### config.mk
export PLATFORM = ihp-sg13g2
export DESIGN_NAME = seg_scan_driver
export DESIGN_NICKNAME = d
export VERILOG_FILES = /design/src/rtl/seg_scan_driver.sv
export SDC_FILE = /design/constraint.sdc
export NUM_CORES = 1
export LEC_CHECK = 0
export BUFFER_PORTS_ARGS = -buffer_cell sg13g2_buf_2
export CAP_MARGIN = 40
export CORE_MARGIN = 20
export CORE_UTILIZATION = 54
export CTS_CLUSTER_DIAMETER = 150
export DETAILED_ROUTE_END_ITERATION = 10
export PLACE_DENSITY = 0.78
export SYNTH_ARGS = -nofsm -noshare
export SYNTH_HDL_FRONTEND = slang
export SYNTH_SLANG_ARGS = --single-unit
export TNS_END_PERCENT = 10
### constraint.sdc
create_clock -name clk -period 1.7 [get_ports clk]
set_clock_uncertainty 0.05 [all_clocks]
set_input_delay 0.34 -clock clk [delete_from_list [all_inputs] [get_ports clk]]
set_output_delay 0.34 -clock clk [all_outputs]
set_load 0.02 [all_outputs]
### src/rtl/seg_scan_driver.sv
// seg_scan_driver: 8-digit multiplexed 7-segment driver.
// A 32-bit value and 8 decimal points are captured on load. The digits are
// scanned one slot of REFRESH_DIV clocks at a time, and each slot starts with
// BLANK_CYC clocks of all-anodes-off so the previous digit cannot ghost.
// All board-facing outputs are registered, one clock behind the scan state.
module seg_scan_driver #(
    parameter int REFRESH_DIV = 50000,
    parameter int BLANK_CYC   = 16,
    parameter bit LZ_SUPPRESS = 1'b1
) (
    input  logic        clk,
    input  logic        rst,
    input  logic [31:0] data_in,
    input  logic        load,
    input  logic [7:0]  dp_in,
    output logic [7:0]  an,
    output logic [6:0]  seg,
    output logic        dp,
    output logic [2:0]  digit_sel
);

    localparam int PW = (REFRESH_DIV > 2) ? $clog2(REFRESH_DIV) : 1;
    localparam logic [PW-1:0] PRESC_LAST = PW'(REFRESH_DIV - 1);
    localparam int BW = (BLANK_CYC > 2) ? $clog2(BLANK_CYC) : 1;
    localparam logic [BW-1:0] BLANK_LAST = BW'((BLANK_CYC > 0) ? BLANK_CYC - 1 : 0);

    // BLANK: anodes forced off at the start of a slot; DRIVE: digit shown.
    typedef enum logic {
        ST_BLANK = 1'b0,
        ST_DRIVE = 1'b1
    } state_t;

    state_t        state_q, state_d;
    logic [PW-1:0] presc_q, presc_d;
    logic [BW-1:0] blank_cnt_q, blank_cnt_d;
    logic [2:0]    idx_q, idx_d;
    logic [31:0]   shadow_q, shadow_d;
    logic [7:0]    dp_shadow_q, dp_shadow_d;
    logic [7:0]    an_q, an_d;
    logic [6:0]    seg_q, seg_d;
    logic          dp_q, dp_d;
    logic [2:0]    digit_sel_q, digit_sel_d;

    logic          tick;
    logic [3:0]    nibble;
    logic [6:0]    seg_dec;
    logic          lz_blank;

    // Refresh prescaler; tick marks the last clock of each digit slot.
    always_comb begin
        tick    = (presc_q == PRESC_LAST);
        presc_d = tick ? '0 : presc_q + 1'b1;
    end

    // Scan FSM next state: a tick always starts a new slot on the next digit.
    always_comb begin
        state_d     = state_q;
        blank_cnt_d = blank_cnt_q;
        idx_d       = idx_q;
        if (tick) begin
            idx_d       = idx_q + 3'd1;
            blank_cnt_d = '0;
            state_d     = (BLANK_CYC > 0) ? ST_BLANK : ST_DRIVE;
        end else begin
            case (state_q)
                ST_BLANK: begin
                    blank_cnt_d = blank_cnt_q + 1'b1;
                    // With no blank gap configured, leave the reset BLANK state at once.
                    if ((BLANK_CYC == 0) || (blank_cnt_q == BLANK_LAST)) begin
                        state_d = ST_DRIVE;
                    end
                end
                ST_DRIVE: begin
                    state_d = ST_DRIVE;
                end
                default: begin
                    state_d = ST_BLANK;
                end
            endcase
        end
    end

    // Shadow capture happens on any loaded edge, not deferred to a slot boundary.
    always_comb begin
        shadow_d    = load ? data_in : shadow_q;
        dp_shadow_d = load ? dp_in   : dp_shadow_q;
    end

    // Current nibble, hex decode and leading-zero detection.
    always_comb begin
        nibble   = shadow_q[{idx_q, 2'b00} +: 4];
        lz_blank = LZ_SUPPRESS && (idx_q != 3'd0) &&
                   ((shadow_q >> {idx_q, 2'b00}) == 32'd0);
        case (nibble)
            4'h0:    seg_dec = 7'h40;
            4'h1:    seg_dec = 7'h79;
            4'h2:    seg_dec = 7'h24;
            4'h3:    seg_dec = 7'h30;
            4'h4:    seg_dec = 7'h19;
            4'h5:    seg_dec = 7'h12;
            4'h6:    seg_dec = 7'h02;
            4'h7:    seg_dec = 7'h78;
            4'h8:    seg_dec = 7'h00;
            4'h9:    seg_dec = 7'h10;
            4'hA:    seg_dec = 7'h08;
            4'hB:    seg_dec = 7'h03;
            4'hC:    seg_dec = 7'h46;
            4'hD:    seg_dec = 7'h21;
            4'hE:    seg_dec = 7'h06;
            default: seg_dec = 7'h0E;
        endcase
    end

    // Output register inputs: everything dark in BLANK, selected digit in DRIVE.
    always_comb begin
        an_d        = 8'hFF;
        seg_d       = 7'h7F;
        dp_d        = 1'b1;
        digit_sel_d = idx_q;
        if (state_q == ST_DRIVE) begin
            an_d  = ~(8'b1 << idx_q);
            seg_d = lz_blank ? 7'h7F : seg_dec;
            dp_d  = ~dp_shadow_q[idx_q];
        end
    end

    // State and output registers, asynchronously cleared to the dark display.
    always_ff @(posedge clk or negedge rst) begin
        if (!rst) begin
            state_q     <= ST_BLANK;
            presc_q     <= '0;
            blank_cnt_q <= '0;
            idx_q       <= 3'd0;
            shadow_q    <= 32'd0;
            dp_shadow_q <= 8'd0;
            an_q        <= 8'hFF;
            seg_q       <= 7'h7F;
            dp_q        <= 1'b1;
            digit_sel_q <= 3'd0;
        end else begin
            state_q     <= state_d;
            presc_q     <= presc_d;
            blank_cnt_q <= blank_cnt_d;
            idx_q       <= idx_d;
            shadow_q    <= shadow_d;
            dp_shadow_q <= dp_shadow_d;
            an_q        <= an_d;
            seg_q       <= seg_d;
            dp_q        <= dp_d;
            digit_sel_q <= digit_sel_d;
        end
    end

    assign an        = an_q;
    assign seg       = seg_q;
    assign dp        = dp_q;
    assign digit_sel = digit_sel_q;

endmodule

### ihp-sg13g2_excerpts/config.mk
# Excerpt of ihp-sg13g2/config.mk
# A value set with ?= is a default, which the design's own settings replace.
export DONT_USE_CELLS += \
sg13g2_lgcp_1 \
sg13g2_sighold \
sg13g2_slgcp_1 \
sg13g2_dfrbp_2
export IO_PLACER_V ?= Metal2
export IO_PLACER_H ?= Metal3
export MIN_ROUTING_LAYER    ?= Metal2
export MAX_ROUTING_LAYER    ?= Metal5
### ihp-sg13g2_excerpts/tech.lef
# Excerpt of ihp-sg13g2/lef/sg13g2_tech.lef
LAYER Metal1
  TYPE ROUTING ;
  DIRECTION HORIZONTAL ;
  PITCH 0.42 ;
  WIDTH 0.16 ;
END Metal1
LAYER Metal2
  TYPE ROUTING ;
  DIRECTION VERTICAL ;
  PITCH 0.48 ;
  WIDTH 0.20 ;
END Metal2
LAYER Metal3
  TYPE ROUTING ;
  DIRECTION HORIZONTAL ;
  PITCH 0.42 ;
  WIDTH 0.20 ;
END Metal3
LAYER Metal4
  TYPE ROUTING ;
  DIRECTION VERTICAL ;
  PITCH 0.48 ;
  WIDTH 0.20 ;
END Metal4
LAYER Metal5
  TYPE ROUTING ;
  DIRECTION HORIZONTAL ;
  PITCH 0.42 ;
  WIDTH 0.20 ;
END Metal5
# Excerpt of ihp-sg13g2/lef/sg13g2_stdcell.lef
SITE CoreSite
  CLASS CORE ;
  SIZE 0.48 BY 3.78 ;
END CoreSite
### ihp-sg13g2_excerpts/setRC.tcl
# Excerpt of ihp-sg13g2/setRC.tcl
# kohm/um and pF/um, for estimates until the routed wires are extracted.
set_layer_rc -layer Metal2 -resistance 2.53519E-03 -capacitance 1.69121E-04
set_layer_rc -layer Metal3 -resistance 1.54329E-03 -capacitance 1.82832E-04
set_layer_rc -layer Metal4 -resistance 6.31424E-04 -capacitance 1.66454E-04
set_layer_rc -layer Metal5 -resistance 6.84051E-04 -capacitance 8.57431E-05
set_wire_rc -signal -resistance 2.07259E-03 -capacitance 1.73072E-04
set_wire_rc -clock -resistance 2.48603E-03 -capacitance 1.44812E-04
### ihp-sg13g2_excerpts/cells.lib
/* An excerpt, not the whole library; the values are those that the flow read. It holds, for a
   selection of cell families, the type with the most instances after synthesis of the first run.
   Some cells of the worst setup path after layout of the first run are included. Delay tables are
   given for some arcs of that path, cut to the rows and columns near its slews and loads. Of an
   arc's conditions, only those that set its delay on the path are kept. Further tables are
   examples, with their first few index points only. Other cells, attributes and tables are omitted.
   */
/* ihp-sg13g2/lib/sg13g2_stdcell_typ_1p20V_25C.lib */
library (sg13g2_stdcell_typ_1p20V_25C) {
  delay_model : table_lookup;
  capacitive_load_unit (1,pf);
  leakage_power_unit : "1pW";
  time_unit : "1ns";
  voltage_unit : "1V";
  nom_temperature : 25;
  nom_voltage : 1.2;
  operating_conditions (sg13g2_stdcell_typ_1p20V_25C) {
    process : 1;
    temperature : 25;
    voltage : 1.2;
  }
  power_lut_template (POWER_7x7ds1) {
    variable_1 : input_transition_time;
    variable_2 : total_output_net_capacitance;
  }
  lu_table_template (TIMING_DELAY_7x7ds1) {
    variable_1 : input_net_transition;
    variable_2 : total_output_net_capacitance;
  }
  power_lut_template (passive_POWER_7x1ds1) {
    variable_1 : input_transition_time;
  }
  cell (sg13g2_a221oi_1) {
    area : 14.5152;
    pin (Y) {
      direction : "output";
      function : "!((A1*A2)+(B1*B2)+C1)";
      timing () {
        related_pin : "B1";
        timing_sense : negative_unate;
        timing_type : combinational;
        when : "(A1 * !A2 * B2 * !C1)";
        cell_rise (TIMING_DELAY_7x7ds1) {
          index_1 ("0.0186, 0.0966");
          index_2 ("0.001, 0.0234");
          values ( \
            "0.0954356, 0.296232", \
            "0.122105, 0.32595" \
          );
        }
      }
    }
    pin (A1) {
      direction : "input";
      capacitance : 0.00296655;
    }
    pin (A2) {
      direction : "input";
      capacitance : 0.00300247;
    }
    pin (B1) {
      direction : "input";
      capacitance : 0.00292453;
    }
    pin (B2) {
      direction : "input";
      capacitance : 0.00302059;
    }
    pin (C1) {
      direction : "input";
      capacitance : 0.0028559;
    }
  }
  cell (sg13g2_buf_4) {
    area : 14.5152;
    pin (X) {
      direction : "output";
      function : "A";
      timing () {
        related_pin : "A";
        timing_sense : positive_unate;
        timing_type : combinational;
        cell_rise (TIMING_DELAY_7x7ds1) {
          index_1 ("0.0186, 0.0966");
          index_2 ("0.001, 0.0936, 0.156");
          values ( \
            "0.0708627, 0.146472, 0.190494", \
            "0.112562, 0.189354, 0.233147" \
          );
        }
      }
    }
    pin (A) {
      direction : "input";
      capacitance : 0.00370215;
    }
  }
  cell (sg13g2_buf_8) {
    area : 23.5872;
    pin (X) {
      direction : "output";
      function : "A";
      timing () {
        related_pin : "A";
        timing_sense : positive_unate;
        timing_type : combinational;
        cell_rise (TIMING_DELAY_7x7ds1) {
          index_1 ("0.0966, 0.174, 0.3294");
          index_2 ("0.001, 0.1872, 0.312");
          values ( \
            "0.0936785, 0.167695, 0.211413", \
            "0.118276, 0.194256, 0.23788", \
            "0.153844, 0.234287, 0.277558" \
          );
        }
      }
    }
    pin (A) {
      direction : "input";
      capacitance : 0.00856578;
    }
  }
  cell (sg13g2_dfrbpq_1) {
    area : 48.9888;
    cell_leakage_power : 510.516;
    pin (Q) {
      direction : "output";
      function : "IQ";
      timing () {
        related_pin : "CLK";
        timing_sense : non_unate;
        timing_type : rising_edge;
        cell_rise (TIMING_DELAY_7x7ds1) {
          index_1 ("0.0186, 0.0966");
          index_2 ("0.0234, 0.039");
          values ( \
            "0.221556, 0.264872", \
            "0.259702, 0.303134" \
          );
        }
      }
    }
    pin (CLK) {
      direction : "input";
      capacitance : 0.00276968;
      internal_power () {
        rise_power (passive_POWER_7x1ds1) {
          index_1 ("0.0186, 0.0966");
          values ( \
            "0.0110468, 0.0106605" \
          );
        }
      }
    }
    pin (D) {
      direction : "input";
      capacitance : 0.00141962;
    }
    pin (RESET_B) {
      direction : "input";
      capacitance : 0.00508666;
    }
    ff (IQ,IQN) {
      clear : "RESET_B'";
      clocked_on : "CLK";
      next_state : "D";
    }
  }
  cell (sg13g2_inv_1) {
    area : 5.4432;
    cell_leakage_power : 63.0032;
    pin (Y) {
      direction : "output";
      function : "!(A)";
    }
    pin (A) {
      direction : "input";
      capacitance : 0.00286745;
    }
  }
  cell (sg13g2_mux2_1) {
    area : 18.144;
    cell_leakage_power : 246.339;
    pin (X) {
      direction : "output";
      function : "(!S*A0)+(S*A1)";
      internal_power () {
        related_pin : "S";
        rise_power (POWER_7x7ds1) {
          index_1 ("0.0186, 0.0966");
          index_2 ("0.001, 0.0234, 0.039");
          values ( \
            "0.00907677, 0.00945737, 0.00948487", \
            "0.00898543, 0.00934673, 0.00940513" \
          );
        }
      }
    }
    pin (A0) {
      direction : "input";
      capacitance : 0.00278055;
    }
    pin (A1) {
      direction : "input";
      capacitance : 0.00288461;
    }
    pin (S) {
      direction : "input";
      capacitance : 0.00505031;
    }
  }
  cell (sg13g2_mux4_1) {
    area : 38.1024;
    pin (X) {
      direction : "output";
      function : "(A0*(!S0*!S1))+(A1*(S0*!S1))+(A2*(!S0*S1))+(A3*(S0*S1))";
      timing () {
        related_pin : "S0";
        timing_sense : negative_unate;
        timing_type : combinational;
        when : "(A2 * !A3 * S1)";
        cell_fall (TIMING_DELAY_7x7ds1) {
          index_1 ("0.0186, 0.0966, 0.174");
          index_2 ("0.001, 0.0234");
          values ( \
            "0.194835, 0.275779", \
            "0.234428, 0.315231", \
            "0.259685, 0.3404" \
          );
        }
      }
    }
    pin (A0) {
      direction : "input";
      capacitance : 0.0027824;
    }
    pin (A1) {
      direction : "input";
      capacitance : 0.00275974;
    }
    pin (A2) {
      direction : "input";
      capacitance : 0.00278105;
    }
    pin (A3) {
      direction : "input";
      capacitance : 0.00284281;
    }
    pin (S0) {
      direction : "input";
      capacitance : 0.00824878;
    }
    pin (S1) {
      direction : "input";
      capacitance : 0.00501805;
    }
  }
  cell (sg13g2_nand2_1) {
    area : 7.2576;
    cell_leakage_power : 81.2456;
    pin (Y) {
      direction : "output";
      function : "!(A*B)";
    }
    pin (A) {
      direction : "input";
      capacitance : 0.00288593;
    }
    pin (B) {
      direction : "input";
      capacitance : 0.00297812;
    }
  }
  cell (sg13g2_nor2_1) {
    area : 7.2576;
    cell_leakage_power : 82.9235;
    pin (Y) {
      direction : "output";
      function : "!(A+B)";
      timing () {
        related_pin : "B";
        timing_sense : negative_unate;
        timing_type : combinational;
        cell_rise (TIMING_DELAY_7x7ds1) {
          index_1 ("0.0186, 0.0966, 0.174");
          index_2 ("0.001, 0.0234, 0.039");
          values ( \
            "0.0354437, 0.167884, 0.257977", \
            "0.0583183, 0.203188, 0.293381", \
            "0.0706742, 0.236449, 0.327929" \
          );
        }
      }
    }
    pin (A) {
      direction : "input";
      capacitance : 0.00304068;
    }
    pin (B) {
      direction : "input";
      capacitance : 0.00291906;
    }
  }
  cell (sg13g2_xnor2_1) {
    area : 14.5152;
    pin (Y) {
      direction : "output";
      function : "!(A^B)";
      timing () {
        related_pin : "B";
        timing_sense : non_unate;
        timing_type : combinational;
        cell_fall (TIMING_DELAY_7x7ds1) {
          index_1 ("0.174, 0.3294");
          index_2 ("0.001, 0.0234, 0.039");
          values ( \
            "0.0833229, 0.204682, 0.272579", \
            "0.103702, 0.256029, 0.332223" \
          );
        }
      }
    }
    pin (A) {
      direction : "input";
      capacitance : 0.00562179;
    }
    pin (B) {
      direction : "input";
      capacitance : 0.00508831;
    }
  }
}
Word-level counts from Yosys, hierarchy flattened --
Memories as Yosys holds them, arrays and structs flattened. Cells that the tools add are included.
Cells by class: add/subtract/negate cells 3, $lt $le $gt $ge 1, eq/ne operators 3, shift operators 3, muxes and demuxes 12, bitwise gates (word level) 3, reductions and logical operators 3
Operators with widths (number):
- logical NOT 32 bit | 1
- variable part select 32 x 6 -> 4 bit | 1
- >> shifter 32 x 5 -> 32 bit | 1
- adder 16 x 1 -> 16 bit (second input constant) | 1
- equality test 16 bit (second input constant) | 1
- two-way mux 16 bit | 1
- two-way mux 7 bit | 2
- two-way mux 4 bit | 2
- two-way mux 8 bit | 1
- NOT 8 bit | 1
- << shifter 1 x 3 -> 8 bit (first input constant) | 1
- adder 4 x 1 -> 4 bit (second input constant) | 1
- equality test 4 bit (second input constant) | 1
- less-than comparator 3 x 4 -> 1 bit (second input constant) | 1
- two-way mux 1 bit | 4
- adder 3 x 1 -> 3 bit (second input constant) | 1
- binary-select mux 1 bit (select 3 bit) | 1
- nonzero test 3 bit | 1
- != test 2 x 1 -> 1 bit (second input constant) | 1
- NOT 1 bit | 2
- case mux 1 bit (2 select lines) | 1
- logical AND 1 bit | 1
Storage, ports and cells: flip-flop bits (word level) 83, ROM bits 112, input bits 43, word-level logic and storage cells 39, memories 1
Memories:
- (no name shown) | depth 16, bits a word 7, rd ports 1, clocked after memory_dff 0, write ports 0, line 94 | case (nibble)

Longest topological paths before layout --
Gate-level depths: netlist of the first run.
word-level depth 5, depth in mapped cells 8

Worst setup path before layout of the first run --
No wires, ideal clock.
path type register -> register, start point reg idx_q[0] (netlist: digit_sel_d[0]), end point reg seg_q[3] (netlist: seg[3]), setup time 0.139 ns, arrival time 1.200 ns, data required time 1.511 ns, path slack 0.312 ns, stages on the path, launching flop included 8, path buffers 1, cell sequence dfrbpq_1 buf_16 mux4_1 mux2_2 nor2_2 o21ai_1 a221oi_1 a221oi_1
Between the ends: longest elaborated chain between the ends 5
Ends and longest elaborated chain:
- start: declaration | line 36 | logic [2:0] idx_q, idx_d;
- start signal: assignment | line 144 | idx_q <= idx_d;
- parallel branches: the longest is 3 deep, another holds memory read (16 x 7 bit)
- two-way mux 7 bit (*) | line 122 | seg_d = lz_blank ? 7'h7F : seg_dec;
- two-way mux 7 bit (*) | line 120 | if (state_q == ST_DRIVE) begin
- end signal: assignment | line 148 | seg_q <= seg_d;
- end: declaration | line 40 | logic [6:0] seg_q, seg_d;
Mark *: on every way between the ends. A chain may end at the register's enable or synchronous reset.

Final worst setup path of the first run --
start point reg idx_q[0] (netlist: digit_sel_d[0]), end point reg seg_q[1] (netlist: seg[1])
Same word-level chain as after synthesis.

Cells and area after synthesis of the first run, for the excerpt's cell types --
Instances and area:
- dfrbpq_1 | number 83, area 4066.1 sq um
- mux2_1 | number 45, area 816.5 sq um
- nor2_1 | number 32, area 232.2 sq um
- inv_1 | number 26, area 141.5 sq um
- nand2_1 | number 14, area 101.6 sq um
- mux4_1 | number 12, area 457.2 sq um
- xnor2_1 | number 12, area 174.2 sq um
- a221oi_1 | number 8, area 116.1 sq um
- buf_4 | number 2, area 29.0 sq um
- types not in the excerpt (19) | number 80, area 869.1 sq um
- all cells | number 314, area 7003.5 sq um

Cell delays on the worst setup path of the routed design of the first run --
Extracted parasitics: loads include the wires, and delays are computed at the effective capacitance, not at the whole load.
Start of the path: path type register -> register, launch clock arrival 0.3423 ns
Arcs:
- dfrbpq_1 | arc CLK->Q, edges rise->rise, wire delay to the input 0.0000 ns, slew at the input 0.0361 ns, fanout 5, load capacitance 0.0378 pF, cell delay 0.2699 ns
- buf_8 | arc A->X, edges rise->rise, wire delay to the input 0.0002 ns, slew at the input 0.1582 ns, fanout 6, load capacitance 0.0382 pF, cell delay 0.1283 ns
- buf_4 | arc A->X, edges rise->rise, wire delay to the input 0.0002 ns, slew at the input 0.0374 ns, fanout 8, load capacitance 0.0446 pF, cell delay 0.1164 ns
- mux4_1 | arc S0->X, edges rise->fall, wire delay to the input 0.0006 ns, slew at the input 0.0595 ns, fanout 1, load capacitance 0.0073 pF, cell delay 0.2384 ns
- mux2_1 | arc A0->X, edges fall->fall, wire delay to the input 0.0001 ns, slew at the input 0.0500 ns, fanout 6, load capacitance 0.0221 pF, cell delay 0.1802 ns
- nor2_1 | arc B->Y, edges fall->rise, wire delay to the input 0.0002 ns, slew at the input 0.0935 ns, fanout 4, load capacitance 0.0234 pF, cell delay 0.2019 ns
- xnor2_1 | arc B->Y, edges rise->fall, wire delay to the input 0.0002 ns, slew at the input 0.2062 ns, fanout 1, load capacitance 0.0040 pF, cell delay 0.1045 ns
- a221oi_1 | arc B1->Y, edges fall->rise, wire delay to the input 0.0000 ns, slew at the input 0.0542 ns, fanout 1, load capacitance 0.0028 pF, cell delay 0.1237 ns
At the end point: arrival time 1.7072 ns, data required time 1.8540 ns, path slack 0.1467 ns

==> results.toml, run 1 <==
[run_status]
outcome = "complete, but fails checks"
violations = "fanout limit"

[clock_tree]
insertion_delay_ns = 0.34
cts.sinks = 83
clk_pin_slew_ns = 0.04
tritoncts = "done"
cts_hold_buf = 0
cts_max_path_buffers = 2
cts_buffers = 17
postCtsSetupRepairBufs = 0
htreeDepth = 4
cts-resized-gates = 0
root_buffer = "buf_4"

[synth]
syn_nets = 357
synth_area_sq_um = 7000
synth_top_area_share_pct = 58.1
netlist_top_cells_area = "dfrbpq_1, mux2_1, mux4_1, nor2_1, xnor2_1"
ys_seq_area_share_pct = 58.1
synth_cell_types = 28
synth-seq-cells = 83
yosysTopAreaCell = "dfrbpq_1"
synth_area_per_cell_sq_um = 22.3
syn-instance-count = 314
yosysWarnings = 1

[placed_design]
io_buffers = 61
gp_congestion = 0.518
dp_hpwl_um = 8890
post-place-ws_ns = 0.0969
place_area_sq_um = 7700

[timing]
drv_slew = 0
finalCritPeriodShare_pct = 91.4
tightestPinTransition_ns = 0.322
max_slew_margin_pct = 87.2
tns_ns = 0
period_minus_slack_ns = 1.55
rsz0062_at_grt = "no"
setup_slack_ns = 0.147
whs_ns = 0.135
drv_fanout = 1
hold_violations = 0
clock.fmax_ghz = 0.644
setup_viol = 0

[layout]
n_antenna_cell = 0
num-nets-final = 461
drive_gt1_share_pct = 20.3
fill_cells = 591
syn2layout_area_growth_pct = 16.7
final_area_sq_um = 8170

[drt]
wl_metal3_um = 5160
drc = 0
routed_wirelength_um = 11300
routed_via_density = 6.02
drt-pass1-iter-count = 4
routedLengthmetal2_um = 6040
ant_nets = 0
dr_total_vias = 2581
drt_iter0_drc = 99
wire_per_inst_um = 26.3
wl_metal4_um = 81

[worst_setup_path]
path_class = "reg2reg"
cp-start-kind = "register"
critical_path.endpoint_type = "register"
worst-path-max-fanout = 8
crit_arrival_ns = 1.71
worstPathRequired_ns = 1.85

[global_routing]
grt_overflow_total = 0
grt_antenna_before_repair = 0
grtUsageTotal_pct = 6.82
grt_pass1_vias = 2839
grt_pass1_wl_um = 18100
grt_max_degree = 17

[job]
max_cap_violations = 0

[power]
cellLeakagePower_nw = 316
ir_drop_uv = 5150
power_density_nw_per_um2 = 528

[floorplan]
dieArea_sq_um = 23700
io_pins = 62
die_width_um = 154
start_util_pct = 56.4
fp-row-count = 29
die_h_um = 154
design.core.area_sq_um = 12400
taps = 0

[hold_path]
hold_path_class = "in2reg"
==> cell families after synthesis <==
group	after synthesis	share of synthesized area, %
and+or+nand+nor	90	11.0
DFF	83	58.1
muxes	59	18.8
buffers and inverters	40	4.25
xor gates and xnor gates	23	4.77
AOI/OAI and AO/OA	19	3.16
==> state kept, by name, summed over array words and instances, names as in the netlist <==
signal	count
digit_sel_d	3
blank_cnt_q	4
digit_sel	3
dp	1
dp_shadow_q	8
shadow_q	32
seg	7
state_q	1
presc_q	16
an	8
==> cell usage in the layout (no fill, tap or decap), types with 9 or more instances in the layout <==
cell type	instances
dfrbpq_1	83
buf_2	63
mux2_1	45
inv_1	39
buf_1	33
nor2_1	32
buf_8	17
nand2_1	14
mux4_1	12
xnor2_1	12
xor2_1	11
nand4_1	9
==> power by group <==
part           internal, mW  switching, mW  total [mW]
Clock                 0.733          0.502        1.24
Sequential             2.73         0.0572        2.79
Combinational         0.163          0.133       0.296
==> routing by layer <==
layer	part of all wire, %	global-route usage (%)
Metal2	54	16.5
Metal4	0.72	0
Metal3	46	11.4
Metal5	0	0
==> cell type report <==
class | instances | area, sq um | share of cell area (%)
sequential | 83 | 4070 | 49.7
timing repair buffer | 99 | 864 | 10.6
inverter | 26 | 142 | 1.73
clock inverter | 13 | 70.8 | 0.866
multi-input combinational | 191 | 2640 | 32.3
clock buffer | 17 | 392 | 4.79
==> worst max-delay path, cell delays in order (launching register included) <==
cell,delay (ns)
dfrbpq_1,0.27
buf_8,0.13
buf_4,0.12
mux4_1,0.24
mux2_1,0.18
nor2_1,0.20
xnor2_1,0.10
a221oi_1,0.12
==> final timing paths <==
| path | startpoint | endpoint | slack [ns] | cells after the start |
|---|---|---|---|---|
| worst max-delay path | digit_sel_d[0]$_DFFE_PN0P_ | seg[1]$_DFF_PN1_ | 0.15 | 7 |
| worst min-delay path | data_in[26] | shadow_q[26]$_DFFE_PN0P_ | 0.14 | 2 |
| worst max register to register | digit_sel_d[0]$_DFFE_PN0P_ | seg[1]$_DFF_PN1_ | 0.15 | 7 |
| worst min register to register | presc_q[2]$_DFF_PN0_ | presc_q[2]$_DFF_PN0_ | 0.25 | 1 |
| max in group asynchronous | rst | presc_q[10]$_DFF_PN0_ | 0.95 | 3 |
| min in group asynchronous | rst | presc_q[1]$_DFF_PN0_ | 0.18 | 1 |
==> metrics by stage <==
stage	util, %	std cells	total power [mW]
floorplan	-	314	2.97
global placement	62.0	398	3.10
detailed placement	62.0	398	3.11
CTS	65.8	428	4.35
global route	65.8	429	4.46
finish	65.8	429	4.32
==> cells in the mapped netlist (all sizes together) <==
cell	instances
a21o	1
a21oi	5
a221oi	8
a22oi	1
and2	1
buf	14
dfrbpq	83
inv	26
mux2	47
mux4	12
nand2	14
nand2b	8
nand3	3
nand4	9
nor2	33
nor2b	3
nor3	6
nor4	7
o21ai	4
or2	6
xnor2	12
xor2	11
No activity file was read; power rests on OpenSTA's default activity.
==> run 2: changes to the inputs <==
--- a/config.mk
+++ b/config.mk
@@ -7,10 +7,12 @@
 export LEC_CHECK = 0
 export BUFFER_PORTS_ARGS = -buffer_cell sg13g2_buf_2
 export CAP_MARGIN = 40
+export CORE_ASPECT_RATIO = 1.5
 export CORE_MARGIN = 20
 export CORE_UTILIZATION = 54
 export CTS_CLUSTER_DIAMETER = 150
 export DETAILED_ROUTE_END_ITERATION = 10
+export GPL_TIMING_DRIVEN = 0
 export PLACE_DENSITY = 0.78
 export SYNTH_ARGS = -nofsm -noshare
 export SYNTH_HDL_FRONTEND = slang
==> run 2 against run 1 <==
Compared with the run above:
- the run still ends with fanout limit unresolved
- sequential share of layout area decreased by 0.34 points
- first-iteration DRC count grew 16%
- worst setup slack lost 0.068 ns
- final cell count up 0.47%
- non-clock buffer count grew 2
- fmax shrank 4.2%
- utilization fell by 0.51 points
- routed wire length up 6.5%
- critical endpoint is now seg[2]$_DFF_PN1_
- largest cell class unchanged
==> results.toml, run 2 (synthesis gave the netlist of run 1 again) <==
[clock_tree]
cts.sinks = 83
tritoncts = "done"
insertion_delay_ns = 0.34
clk_pin_slew_ns = 0.03
root_buffer = "buf_4"
cts_max_path_buffers = 2
cts_buffers = 17
htreeDepth = 4

[floorplan]
dieArea_sq_um = 23900
die_width_um = 133
die_h_um = 179
start_util_pct = 55.6
fp-row-count = 36
design.core.area_sq_um = 12600
io_pins = 62
taps = 0

[drt]
wl_metal3_um = 4530
dr_total_vias = 2637
routed_wirelength_um = 12000
drt_iter0_drc = 115
wl_metal4_um = 324
routedLengthmetal2_um = 7170
ant_nets = 0
drt-pass1-iter-count = 6
drc = 0
wire_per_inst_um = 27.9
routed_via_density = 6.12

[placed_design]
dp_hpwl_um = 9500
placedCellCount = 400
gp_congestion = 0.497
io_buffers = 60
place_area_sq_um = 7740

[timing]
tightestPinTransition_ns = 0.392
hold_violations = 0
clock.fmax_ghz = 0.617
whs_ns = 0.140
period_minus_slack_ns = 1.62
max_slew_margin_pct = 84.4
drv_fanout = 1
finalCritPeriodShare_pct = 95.4
drv_slew = 0
rsz0062_at_grt = "no"
setup_viol = 0

[layout]
num-nets-final = 463
syn2layout_area_growth_pct = 17.6
finalNonFillerCells = 431
final_area_sq_um = 8230
largest_reg_flops = 32
layout_commonest_cell = "dfrbpq_1"
final_util_pct = 65.3
n_antenna_cell = 0
regMostFlops = "shadow_q"
layout_common_cells = "dfrbpq_1, buf_2, mux2_1"
top_regs = "shadow_q (32), presc_q (16)"
fill_cells = 622
drive_gt1_share_pct = 21.6

[worst_setup_path]
path_class = "reg2reg"
crit_arrival_ns = 1.77
critical_path.endpoint_type = "register"
cp-start-kind = "register"
crit_chain = "buf_16 -> buf_4 -> mux4_1 -> mux2_2 -> nor2_2 -> o21ai_1 -> a221oi_1 -> buf_2 -> a221oi_1"
max_stage_delay_ns = 0.26
cpMaxStageDelayCell = "mux4_1"
cp_common_cell = "a221oi_1"
worst-path-max-fanout = 8
worstPathRequired_ns = 1.85

[global_routing]
grt_pass1_wl_um = 18700
grt_pass1_vias = 2723
grt_max_degree = 17
grt_overflow_total = 0
grtUsageTotal_pct = 7.32
grt_antenna_before_repair = 0

[power]
power_density_nw_per_um2 = 525
power.share.clock_pct = 28.6
power.switching_mw = 0.692
cellLeakagePower_nw = 321
p_int_mw = 3.63
switching_share_pct = 16.0
seqPwrFrac_pct = 64.5
combPwrFrac_pct = 7.0
ir_drop_uv = 5720

[hold_path]
hold_path_class = "in2reg"

[run_status]
outcome = "complete, but fails checks"
violations = "fanout limit"

[job]
max_cap_violations = 0
==> run 2: cell count changes in the layout (fill, tap and decap cells not counted) <==
| cell | before | now |
|---|---|---|
| buf_1 | 33 | 31 |
| buf_4 | 3 | 5 |
| buf_8 | 17 | 16 |
| nor2_1 | 32 | 31 |
| buf_2 | 63 | 65 |
| dfrbpq_2 | 0 | 1 |
| buf_16 | 0 | 1 |
| nor2_2 | 1 | 2 |
| dfrbpq_1 | 83 | 82 |
==> run 2: stage by stage <==
| stage | setup TNS, ns | total power, mW | setup slack [ns] |
|---|---|---|---|
| floorplan | 0 | 2.97 | 0.312 |
| global placement | 0 | 3.09 | 0.0804 |
| detailed placement | -3.14 | 3.11 | -0.398 |
| CTS | 0 | 4.35 | 0.0110 |
| global route | 0 | 4.45 | 0.00943 |
| finish | 0 | 4.32 | 0.0783 |
==> run 2: timing repair <==
item,CTS,global route
pin swaps,1,0
gates cloned,0,0
hold buffers,0,0
gates resized for setup,5,4
endpoints found under the setup margin,17,7
setup buffers,1,0
==> run 2: routing by layer <==
layer	global-route usage, %	share of wire [%]
Metal3	9.71	38
Metal5	0	0
Metal4	0	2.7
Metal2	21.2	60
==> run 2: worst paths after layout <==
path / startpoint / to / slack [ns] / cells past startpoint
setup / recovery: digit_sel_d[0]$_DFFE_PN0P_ / seg[2]$_DFF_PN1_ / 0.08 / 9
hold / removal: dp_in[7] / dp_shadow_q[7]$_DFFE_PN0P_ / 0.14 / 2
setup reg to reg: digit_sel_d[0]$_DFFE_PN0P_ / seg[2]$_DFF_PN1_ / 0.08 / 9
hold reg to reg: digit_sel_d[1]$_DFFE_PN0P_ / digit_sel[1]$_DFF_PN0_ / 0.16 / 0
max in group asynchronous: rst / shadow_q[12]$_DFFE_PN0P_ / 0.63 / 5
min in group asynchronous: rst / shadow_q[7]$_DFFE_PN0P_ / 0.30 / 2
==> run 2: power by group through the flow <==
stage | sequential (mW) | clock, mW | combinational (mW)
after global routing | 2.79 | 1.33 | 0.328
after CTS | 2.78 | 1.26 | 0.303
after detailed placement | 2.81 | 0 | 0.300
final | 2.78 | 1.23 | 0.301
after global placement | 2.81 | 0 | 0.278
after floorplan | 2.79 | 0 | 0.186
==> run 2: cell type report <==
| type | count | area (sq um) | area share, % |
|---|---|---|---|
| flip-flops and latches | 83 | 4070 | 49.4 |
| multi-input cells | 191 | 2640 | 32.1 |
| repair buffers | 87 | 762 | 9.26 |
| clock buffers | 17 | 392 | 4.76 |
| plain buffers | 14 | 156 | 1.90 |
| inverters | 26 | 142 | 1.72 |
| clock inverters | 13 | 70.8 | 0.859 |
==> run 2: critical path, delay by kind of cell (launching register included) <==
kind	cells	cell delay, ns
multiplexers	2	0.45
buffers and inverters	3	0.37
AO/OA/AOI/OAI	3	0.28
flip-flops	1	0.23
AND/OR/NAND/NOR	1	0.10
==> run 3: changes to the inputs <==
--- a/config.mk
+++ b/config.mk
@@ -7,7 +7,7 @@
 export LEC_CHECK = 0
 export BUFFER_PORTS_ARGS = -buffer_cell sg13g2_buf_2
 export CAP_MARGIN = 40
-export CORE_ASPECT_RATIO = 1.5
+export CORE_ASPECT_RATIO = 1.75
 export CORE_MARGIN = 20
 export CORE_UTILIZATION = 54
 export CTS_CLUSTER_DIAMETER = 150
==> run 3 against run 2 <==
Compared with the run above:
- the run still ends with fanout limit unresolved
- register-to-register slack improved by 0.04 ns
- worst setup slack better by 0.043 ns
- hold slack improved by 0.017 ns
- routed wire length up 1.3%
- clock-buffer cell count is the same
- sequential power is essentially flat
- design area increased by 4.4%
- critical path depth did not move
- final cell count is 0.23% lower
- sequential share of layout area fell by 2.1 points
- non-clock buffer count is 1 lower
- die area is 0.72% higher
- critical path type unchanged
- largest cell class unchanged
==> results.toml, run 3 (synthesis gave the netlist of run 1 again) <==
[run_status]
outcome = "complete, but fails checks"
violations = "fanout limit"

[floorplan]
dieArea_sq_um = 24000
fp-row-count = 39
design.core.area_sq_um = 12700
die_h_um = 191
start_util_pct = 55.3
die_width_um = 126
io_pins = 62
taps = 0

[timing]
setup_viol = 0
tightestPinTransition_ns = 0.408
drv_slew = 0
hold_violations = 0
period_minus_slack_ns = 1.58
finalCritPeriodShare_pct = 92.8
rsz0062_at_grt = "no"
drv_fanout = 1
max_slew_margin_pct = 83.7
clock.fmax_ghz = 0.634

[layout]
top_regs = "shadow_q (32), presc_q (16)"
multi_input_area_sq_um = 2640
finalNonFillerCells = 430
layout_common_cells = "dfrbpq_1, buf_2, mux2_1"
syn2layout_area_growth_pct = 22.7
regArea_sq_um = 4070
regMostFlops = "shadow_q"
layout_commonest_cell = "dfrbpq_1"
num-nets-final = 462
fill_cells = 563
n_antenna_cell = 0
drive_gt1_share_pct = 21.6
largest_reg_flops = 32

[global_routing]
grt_pass1_vias = 2691
grt_antenna_before_repair = 0
grtUsageTotal_pct = 7.32
grt_overflow_total = 0
grt_pass1_wl_um = 18900
grt_max_degree = 17

[drt]
routedLengthmetal2_um = 7470
wire_per_inst_um = 28.3
dr_total_vias = 2649
ant_nets = 0
highest_layer = "Metal4"
wl_metal3_um = 4300
routed_via_density = 6.16
drt-pass1-iter-count = 4
routed_wirelength_um = 12200
wl_metal4_um = 411
drt_iter0_drc = 147
drc = 0

[worst_setup_path]
crit_arrival_ns = 1.69
worstRegToRegCells = 9
worst-path-max-fanout = 8
reg2reg_to = "seg[2]$_DFF_PN1_"
rrSetupSlack_ns = 0.12
worstPathRequired_ns = 1.81
worstReg2RegStart = "digit_sel_d[2]$_DFFE_PN0P_"
path_class = "reg2reg"
critical_path.endpoint_type = "register"
crit_start = "digit_sel_d[2]$_DFFE_PN0P_"
cp-start-kind = "register"

[power]
ir_drop_uv = 6940
power_density_nw_per_um2 = 598
cellLeakagePower_nw = 322
finalPower_mw = 5.14

[clock_tree]
htreeDepth = 4
cts_buffers = 17
root_buffer = "buf_8"
cts.sinks = 83
insertion_delay_ns = 0.30
cts_max_path_buffers = 2
cts_hold_buf = 0
tritoncts = "done"
clk_pin_slew_ns = 0.03

[placed_design]
io_buffers = 60
gp_congestion = 0.509
dp_hpwl_um = 9540
placedCellCount = 399

[job]
max_cap_violations = 0

[hold_path]
hold_depth = 0
holdPathEnd = "digit_sel[2]$_DFF_PN0_"
hold_path_class = "reg2reg"
min_from = "digit_sel_d[2]$_DFFE_PN0P_"
-- run 3: layer usage --
layer / track usage [%] / up-vias
Metal5: 0 / -
Metal2: 21.9 / 1187
Metal1: - / 1390
Metal4: 0 / 0
Metal3: 9.03 / 72
-- run 3: worst max-delay path by stage --
stage	cells past startpoint	end
after floorplan	7	seg[3]$_DFF_PN1_
after global placement	1	shadow_q[25]$_DFFE_PN0P_
after detailed placement	9	seg[1]$_DFF_PN1_
after CTS	9	seg[1]$_DFF_PN1_
after global routing	9	seg[4]$_DFF_PN1_
final	9	seg[2]$_DFF_PN1_
-- run 3: through the flow --
step / hold slack, ns / setup WS, ns / utilization, % / area (sq um) / TNS [ns]
after floorplan: 0.141 / 0.312 / - / 7000 / 0
after global placement: 0.148 / 0.0807 / 59.6 / 7550 / 0
after detailed placement: 0.148 / -0.425 / 61.0 / 7730 / -3.46
after CTS: 0.158 / 0.0222 / 67.7 / 8570 / 0
after global routing: 0.144 / 0.0532 / 67.8 / 8590 / 0
final: 0.158 / 0.122 / 67.8 / 8590 / 0
-- run 3: critical path, stage by stage (launching register included) --
cell	delay, ns
dfrbpq_1	0.18
buf_4	0.13
buf_4	0.11
buf_2	0.16
mux4_1	0.26
nor4_1	0.16
a221oi_1	0.10
a221oi_1	0.11
buf_2	0.14
a221oi_1	0.05
-- run 3: area by class of cell --
class	count	share of cell area (%)
flip-flops and latches	83	47.3
multi-input cells	191	30.8
repair buffers	86	8.89
clock buffers	17	8.72
plain buffers	14	1.82
inverters	26	1.65
clock inverters	13	0.823
-- run 3: where the power goes --
part / switching, mW / internal (mW) / total [mW]
combinational: 0.140 / 0.164 / 0.304
clock: 0.616 / 1.43 / 2.04
sequential: 0.0519 / 2.73 / 2.79
total: 0.807 / 4.33 / 5.14
-- run 3: repair_timing --
item	CTS	global route
pin swaps	1	0
hold endpoints to repair	0	0
gates resized for setup	6	4
endpoints found under the setup margin	17	7
setup buffers	1	0
